**src/rtl/br_pkg.sv**
```systemverilog
// Shared constants for the PS/2 arrow-key decoder: scancodes, status bit
// indices, receiver state encoding and the arrow-key mask helper.
package br_pkg;

    localparam logic [7:0] SC_EXT   = 8'hE0;
    localparam logic [7:0] SC_BRK   = 8'hF0;
    localparam logic [7:0] SC_UP    = 8'h75;
    localparam logic [7:0] SC_DOWN  = 8'h72;
    localparam logic [7:0] SC_LEFT  = 8'h6B;
    localparam logic [7:0] SC_RIGHT = 8'h74;

    localparam int unsigned ST_UP    = 0;
    localparam int unsigned ST_DOWN  = 1;
    localparam int unsigned ST_LEFT  = 2;
    localparam int unsigned ST_RIGHT = 3;

    typedef enum logic [1:0] {
        IDLE,
        DATA,
        PARITY,
        STOP
    } rx_state_t;

    // One-hot status mask for an extended arrow code; zero for anything else.
    function automatic logic [3:0] key_mask(input logic [7:0] code);
        logic [3:0] m;
        m = '0;
        case (code)
            SC_UP:    m[ST_UP]    = 1'b1;
            SC_DOWN:  m[ST_DOWN]  = 1'b1;
            SC_LEFT:  m[ST_LEFT]  = 1'b1;
            SC_RIGHT: m[ST_RIGHT] = 1'b1;
            default:  m = '0;
        endcase
        return m;
    endfunction

endpackage

```
**src/rtl/ps2_key_decoder_if.sv**
```systemverilog
// Keyboard-facing bundle of the PS/2 arrow-key decoder: raw PS/2 lines in,
// decoded byte, pulses and held-key status out.
interface ps2_key_decoder_if;

    logic       ps2c;
    logic       ps2d;
    logic [3:0] status;
    logic [7:0] scan_code;
    logic       code_valid;
    logic       frame_err;

    modport master (
        output ps2c, ps2d,
        input  status, scan_code, code_valid, frame_err
    );

    modport slave (
        input  ps2c, ps2d,
        output status, scan_code, code_valid, frame_err
    );

endinterface

```
**src/rtl/ps2_rx.sv**
```systemverilog
// PS/2 frame receiver: synchronizers, ps2c glitch filter, frame FSM, timeout.
// Parity is enforced only when PS2_PARITY_CHECK_EN is defined.
module ps2_rx
    import br_pkg::*;
#(
    parameter int unsigned FILTER_LEN  = 8,
    parameter int unsigned TIMEOUT_CYC = 200000
) (
    input  logic       clk,
    input  logic       clr,
    input  logic       ps2c,
    input  logic       ps2d,
    output logic [7:0] rx_byte,
    output logic       rx_valid,
    output logic       rx_err
);

    localparam int unsigned FW = $clog2(FILTER_LEN + 1);
    localparam int unsigned TW = $clog2(TIMEOUT_CYC + 1);

    logic [1:0]    c_sync;
    logic [1:0]    d_sync;
    logic          c_filt;
    logic [FW-1:0] f_cnt;
    logic          fall;

    rx_state_t     state;
    rx_state_t     state_d;
    logic [7:0]    shift_q;
    logic [2:0]    bit_cnt;
    logic          par_q;
    logic [TW-1:0] tmo_cnt;
    logic          tmo_hit;
    logic          par_ok;
    logic          shift_en;
    logic          cap_par;
    logic          bit_clr;
    logic          accept;
    logic          fail;

    // The filter flips only after FILTER_LEN consecutive samples disagree with it.
    always_ff @(posedge clk) begin
        if (!clr) begin
            c_sync <= '1;
            d_sync <= '1;
            c_filt <= 1'b1;
            f_cnt  <= '0;
            fall   <= 1'b0;
        end else begin
            c_sync <= {c_sync[0], ps2c};
            d_sync <= {d_sync[0], ps2d};
            fall   <= 1'b0;
            if (c_sync[1] == c_filt) begin
                f_cnt <= '0;
            end else if (f_cnt == FW'(FILTER_LEN - 1)) begin
                c_filt <= c_sync[1];
                f_cnt  <= '0;
                fall   <= c_filt;
            end else begin
                f_cnt <= f_cnt + 1'b1;
            end
        end
    end

`ifdef PS2_PARITY_CHECK_EN
    assign par_ok = ^{shift_q, par_q};
`else
    // Parity bit is still captured; the OR keeps it structurally referenced.
    assign par_ok = 1'b1 | (^{shift_q, par_q});
`endif

    assign tmo_hit = (tmo_cnt == TW'(TIMEOUT_CYC - 1));

    always_comb begin
        state_d  = state;
        shift_en = 1'b0;
        cap_par  = 1'b0;
        bit_clr  = 1'b0;
        accept   = 1'b0;
        fail     = 1'b0;
        case (state)
            IDLE: begin
                if (fall && !d_sync[1]) begin
                    state_d = DATA;
                    bit_clr = 1'b1;
                end
            end
            DATA: begin
                if (fall) begin
                    shift_en = 1'b1;
                    if (bit_cnt == 3'd7) state_d = PARITY;
                end else if (tmo_hit) begin
                    fail    = 1'b1;
                    state_d = IDLE;
                end
            end
            PARITY: begin
                if (fall) begin
                    cap_par = 1'b1;
                    state_d = STOP;
                end else if (tmo_hit) begin
                    fail    = 1'b1;
                    state_d = IDLE;
                end
            end
            STOP: begin
                if (fall) begin
                    if (d_sync[1] && par_ok) accept = 1'b1;
                    else                     fail   = 1'b1;
                    state_d = IDLE;
                end else if (tmo_hit) begin
                    fail    = 1'b1;
                    state_d = IDLE;
                end
            end
            default: state_d = IDLE;
        endcase
    end

    always_ff @(posedge clk) begin
        if (!clr) begin
            state    <= IDLE;
            shift_q  <= '0;
            bit_cnt  <= '0;
            par_q    <= 1'b0;
            tmo_cnt  <= '0;
            rx_byte  <= '0;
            rx_valid <= 1'b0;
            rx_err   <= 1'b0;
        end else begin
            state    <= state_d;
            rx_valid <= accept;
            rx_err   <= fail;
            if (bit_clr)  bit_cnt <= '0;
            if (shift_en) begin
                shift_q <= {d_sync[1], shift_q[7:1]};
                bit_cnt <= bit_cnt + 1'b1;
            end
            if (cap_par) par_q <= d_sync[1];
            if (accept)  rx_byte <= shift_q;
            if (state == IDLE || fall) tmo_cnt <= '0;
            else                       tmo_cnt <= tmo_cnt + 1'b1;
        end
    end

endmodule

```
**src/rtl/ps2_key_decoder.sv**
```systemverilog
// PS/2 arrow-key decoder top: ps2_rx plus E0/F0 prefix tracking and held-key
// status. Build macro PS2_PARITY_CHECK_EN enables odd-parity rejection.
module ps2_key_decoder
    import br_pkg::*;
#(
    parameter int unsigned FILTER_LEN  = 8,
    parameter int unsigned TIMEOUT_CYC = 200000
) (
    input  logic              clk,
    input  logic              clr,
    ps2_key_decoder_if.slave  kbd
);

    logic [7:0] rx_byte;
    logic       rx_valid;
    logic       rx_err;
    logic       ext;
    logic       brk;
    logic [3:0] status_q;
    logic [3:0] mask;

    ps2_rx #(
        .FILTER_LEN  (FILTER_LEN),
        .TIMEOUT_CYC (TIMEOUT_CYC)
    ) u_rx (
        .clk      (clk),
        .clr      (clr),
        .ps2c     (kbd.ps2c),
        .ps2d     (kbd.ps2d),
        .rx_byte  (rx_byte),
        .rx_valid (rx_valid),
        .rx_err   (rx_err)
    );

    assign mask = ext ? key_mask(rx_byte) : 4'b0000;

    always_ff @(posedge clk) begin
        if (!clr) begin
            ext      <= 1'b0;
            brk      <= 1'b0;
            status_q <= '0;
        end else if (rx_err) begin
            ext <= 1'b0;
            brk <= 1'b0;
        end else if (rx_valid) begin
            if (rx_byte == SC_EXT) begin
                ext <= 1'b1;
            end else if (rx_byte == SC_BRK) begin
                brk <= 1'b1;
            end else begin
                ext <= 1'b0;
                brk <= 1'b0;
                status_q <= brk ? (status_q & ~mask) : (status_q | mask);
            end
        end
    end

    assign kbd.status     = status_q;
    assign kbd.scan_code  = rx_byte;
    assign kbd.code_valid = rx_valid;
    assign kbd.frame_err  = rx_err;

endmodule

```
**src/flat_wrapper.sv**
```systemverilog
// flat-port wrapper written by rule: the top's interface ports become plain ports
module ps2_key_decoder_flat import br_pkg::*;
#(
    parameter int unsigned FILTER_LEN  = 8,
    parameter int unsigned TIMEOUT_CYC = 200000
)
  (clk, clr, kbd_ps2c, kbd_ps2d, kbd_status, kbd_scan_code, kbd_code_valid, kbd_frame_err);
  ps2_key_decoder_if kbd_i ();
  input  logic clk;
  input  logic clr;
  input wire logic [$bits(kbd_i.ps2c)-1:0] kbd_ps2c;
  input wire logic [$bits(kbd_i.ps2d)-1:0] kbd_ps2d;
  output wire logic [$bits(kbd_i.status)-1:0] kbd_status;
  output wire logic [$bits(kbd_i.scan_code)-1:0] kbd_scan_code;
  output wire logic [$bits(kbd_i.code_valid)-1:0] kbd_code_valid;
  output wire logic [$bits(kbd_i.frame_err)-1:0] kbd_frame_err;
  assign kbd_i.ps2c = kbd_ps2c;
  assign kbd_i.ps2d = kbd_ps2d;
  assign kbd_status = kbd_i.status;
  assign kbd_scan_code = kbd_i.scan_code;
  assign kbd_code_valid = kbd_i.code_valid;
  assign kbd_frame_err = kbd_i.frame_err;
  ps2_key_decoder #(.FILTER_LEN(FILTER_LEN), .TIMEOUT_CYC(TIMEOUT_CYC)) u_core (.clk(clk), .clr(clr), .kbd(kbd_i));
endmodule
```
**config.mk**
```make
export PLATFORM = ihp-sg13g2
export DESIGN_NAME = ps2_key_decoder_flat
export DESIGN_NICKNAME = d
export VERILOG_FILES = /design/src/rtl/br_pkg.sv /design/src/rtl/ps2_key_decoder_if.sv /design/src/rtl/ps2_rx.sv /design/src/rtl/ps2_key_decoder.sv /design/src/flat_wrapper.sv
export SDC_FILE = /design/constraint.sdc
export NUM_CORES = 1
export LEC_CHECK = 0
export BUFFER_PORTS_ARGS = -buffer_cell sg13g2_buf_2
export CAP_MARGIN = 15
export CORE_UTILIZATION = 38
export DETAILED_ROUTE_END_ITERATION = 6
export PLACE_DENSITY = 0.56
export SLEW_MARGIN = 40
export SYNTH_ARGS = -nofsm -noshare
export SYNTH_HDL_FRONTEND = slang
export SYNTH_SLANG_ARGS = --single-unit
```
**constraint.sdc**
```tcl
create_clock -name clk -period 2.68 [get_ports clk]
set_input_delay 0.402 -clock clk [delete_from_list [all_inputs] [get_ports clk]]
set_output_delay 0.402 -clock clk [all_outputs]
set_load 0.01 [all_outputs]
```
==> reports/metrics.yaml <==
nets: 370
dr.pass1.iters: 4
cts_resized: 0
die_w_um: 149
period_minus_slack_ns: 1.33
rrSetupSlack_ns: 1.35
cts_root_buffer: "buf_4"
cts_setup_buffers: 0
fp.coreArea_um2: 12500
cts_buffers: 17
crit_required_ns: 2.89
syn_inst: 272
pin_count: 18
grt-busiest-layer: "Metal2"
first_global_vias: 2064
yosys_warnings: 1
outcome: "finished with violations"
post-route-period-util_pct: 49.8
clock_latency_ns: 0.33
p_leak_nw: 435
wl_metal3_um: 3430
die_h_um: 149
holdPathStages: 2
cts_tree: "done"
gr-usage-metal3_pct: 8.31
peakVddDrop_v: 0.00283
metal4_length_um: 103
start_kind: "register"
routedWlPerCell_um: 19.5
nWellTaps: 0
reg2reg_depth: 5
ys_seq_area_share_pct: 56.4
synth.top_cell.area_share_pct: 56.4
finalSetupTns_ns: 0
viasPerCell: 5.43
critical_path.cell_chain: "and4_1 > buf_1 > nand4_1 > nor3_2 > mux2_1"
timing.rr.end: "u_core.u_rx.tmo_cnt[17]"
clock_sink_count: 57
crit_buf_inv: 1
initial_utilization_pct: 39.7
grt_max_degree: 17
drive_gt1_share_pct: 10.2
hp-start: "kbd_ps2d"
drc: 0
cts_max_level: 4
place_congestion: 0.436
crit_path_top_delay_cell: "nand4_1"
critPathCaptureType: "register"
hpwl_um: 5240
row_count: 29
first_iter_violations: 56
ys_types: 30
clockBufferDepth: 2
finalSetupViolCount: 0
min_to: "u_core.u_rx.d_sync[0]"
synth-main-ff-cell: "dfrbpq_1"
antenna_cells: 0
antenna_found_initial: 0
syn-cell-area_um2: 4960
max_slew_margin_pct: 89.4
maxCapViolations: 0
synthTopCellsByArea: "dfrbpq_1 56%, nor2_1 4.4%, mux2_1 4.0%"
grtUsageTotal_pct: 4.89
metal2_usage_pct: 11.5
area_growth_pct: 19.6
grt_pass1_wl_um: 11900
die-area_um2: 22300
avgSynthCellArea_um2: 18.2
cts_hold_buf: 0
power_density_nw_per_um2: 320
grtUsagemetal4_pct: 0.0414
clock.fmax_mhz: 749
finClkSkew_ns: 0.00471
violations: "fanout limit"
drtAntennaViolNets: 0
crit_path_max_fanout: 6
metal2Wirelength_um: 3710
worstMarginPinSlew_ns: 0.266
synth_seq_cells: 57
synth_common_cells: "57 x dfrbpq_1, 30 x nor2_1, 20 x nand2_1"
grt-ovfl-total: 0
crit_family: "simple AND/OR/NAND/NOR gates"
wirelength_um: 7250
yosys.cell_count.top_type: "dfrbpq_1"
slew_violations: 0
hold_path_class: "input pin to register"
cts.clk_slew.worst_paths_ns: 0.03
path_class: "register to register"
power.total_mw: 1.89
yosys.area.top_type: "dfrbpq_1"
cp_slowest_stage_delay_ns: 0.26
finalHoldViolations: 0
portBuffers: 17
arrival_ns: 1.54
timing.rr.start: "u_core.u_rx.tmo_cnt[1]"
rsz0062_at_grt: "no"
drv_fanout: 1
routed-via-count: 2016
## cell type report
cell class / instances / area [um2]
fill: 733 / 6550
clock inverter: 7 / 38.1
clock buffer: 17 / 392
tie: 57 / 414
sequential: 57 / 2790
timing repair buffer: 30 / 249
inverter: 8 / 43.5
multi-input combinational: 195 / 2000
## worst max-delay path by stage
stage                                       from                       to  slack [ns]  cells past startpoint
after floorplan           u_core.u_rx.tmo_cnt[6]  u_core.u_rx.tmo_cnt[17]        1.63                      5
after global placement    u_core.u_rx.tmo_cnt[0]  u_core.u_rx.tmo_cnt[17]        1.38                      5
after detailed placement                     clr     u_core.u_rx.state[1]        1.34                      6
after CTS                 u_core.u_rx.tmo_cnt[1]  u_core.u_rx.tmo_cnt[17]        1.33                      5
after global routing      u_core.u_rx.tmo_cnt[1]  u_core.u_rx.tmo_cnt[17]        1.27                      5
final                     u_core.u_rx.tmo_cnt[1]  u_core.u_rx.tmo_cnt[17]        1.35                      5
## routing by layer
layer	up-vias	share of wire, %
Metal5	-	0
Metal4	0	1.4
Metal3	34	47
Metal2	868	51
Metal1	1114	-
## cells in the final DEF, fill, tap and decap left out, drive strengths merged
master  count
or4         2
nand2b     12
nand2      20
nor2b       5
nor2       30
or3         5
tiehi      57
inv        15
nand3       8
or2         2
buf        47
and2       13
xor2       10
a21oi      17
nor3        4
o21ai      19
xnor2       6
a22oi       2
mux2       11
nand3b      7
dfrbpq     57
and3        3
nor4        4
and4        5
nand4      10
## stage by stage
| stage | utilization [%] | hold slack, ns | cells | setup WS, ns | area [um2] |
|---|---|---|---|---|---|
| after global placement | 44.1 | 0.262 | 347 | 1.38 | 5490 |
| final | 47.5 | 0.237 | 371 | 1.35 | 5920 |
| after floorplan | - | 0.253 | 328 | 1.63 | 5360 |
| after global routing | 47.5 | 0.204 | 371 | 1.27 | 5920 |
| after CTS | 47.5 | 0.220 | 371 | 1.33 | 5920 |
| after detailed placement | 44.1 | 0.259 | 347 | 1.34 | 5490 |
## worst register-to-register path, delay by kind of cell, from the launching register on
family                 cells  stage delay, ns
AND/OR/NAND/NOR            3            0.66
flip-flops                 1            0.22
multiplexers               1            0.18
buffers and inverters      1            0.16
## kinds of logic after synthesis
group                  Yosys count  share of synthesized area (%)
AO/OA/AOI/OAI                   38                           7.03
XOR/XNOR                        16                           4.69
buffers and inverters           19                           3.22
flip-flops                      57                           56.4
multiplexers                    11                           4.03
other                            1                          0.146
AND/OR/NAND/NOR                130                           24.5
## state kept, by name, summed over array words and instances (netlist names)
name / cells
u_core.brk: 1
u_core.ext: 1
u_core.kbd.status: 4
u_core.u_rx.bit_cnt: 3
u_core.u_rx.c_filt: 1
u_core.u_rx.c_sync: 2
u_core.u_rx.d_sync: 2
u_core.u_rx.f_cnt: 4
u_core.u_rx.fall: 1
u_core.u_rx.rx_byte: 8
u_core.u_rx.rx_err: 1
u_core.u_rx.rx_valid: 1
u_core.u_rx.shift_q: 8
u_core.u_rx.state: 2
u_core.u_rx.tmo_cnt: 18
## report_power, final
group	internal, mW	switching (mW)	total (mW)
clock	0.456	0.249	0.705
sequential	1.15	0.00496	1.16
combinational	0.00885	0.0238	0.0327
Note: power is estimated with default switching activity, not from simulation.
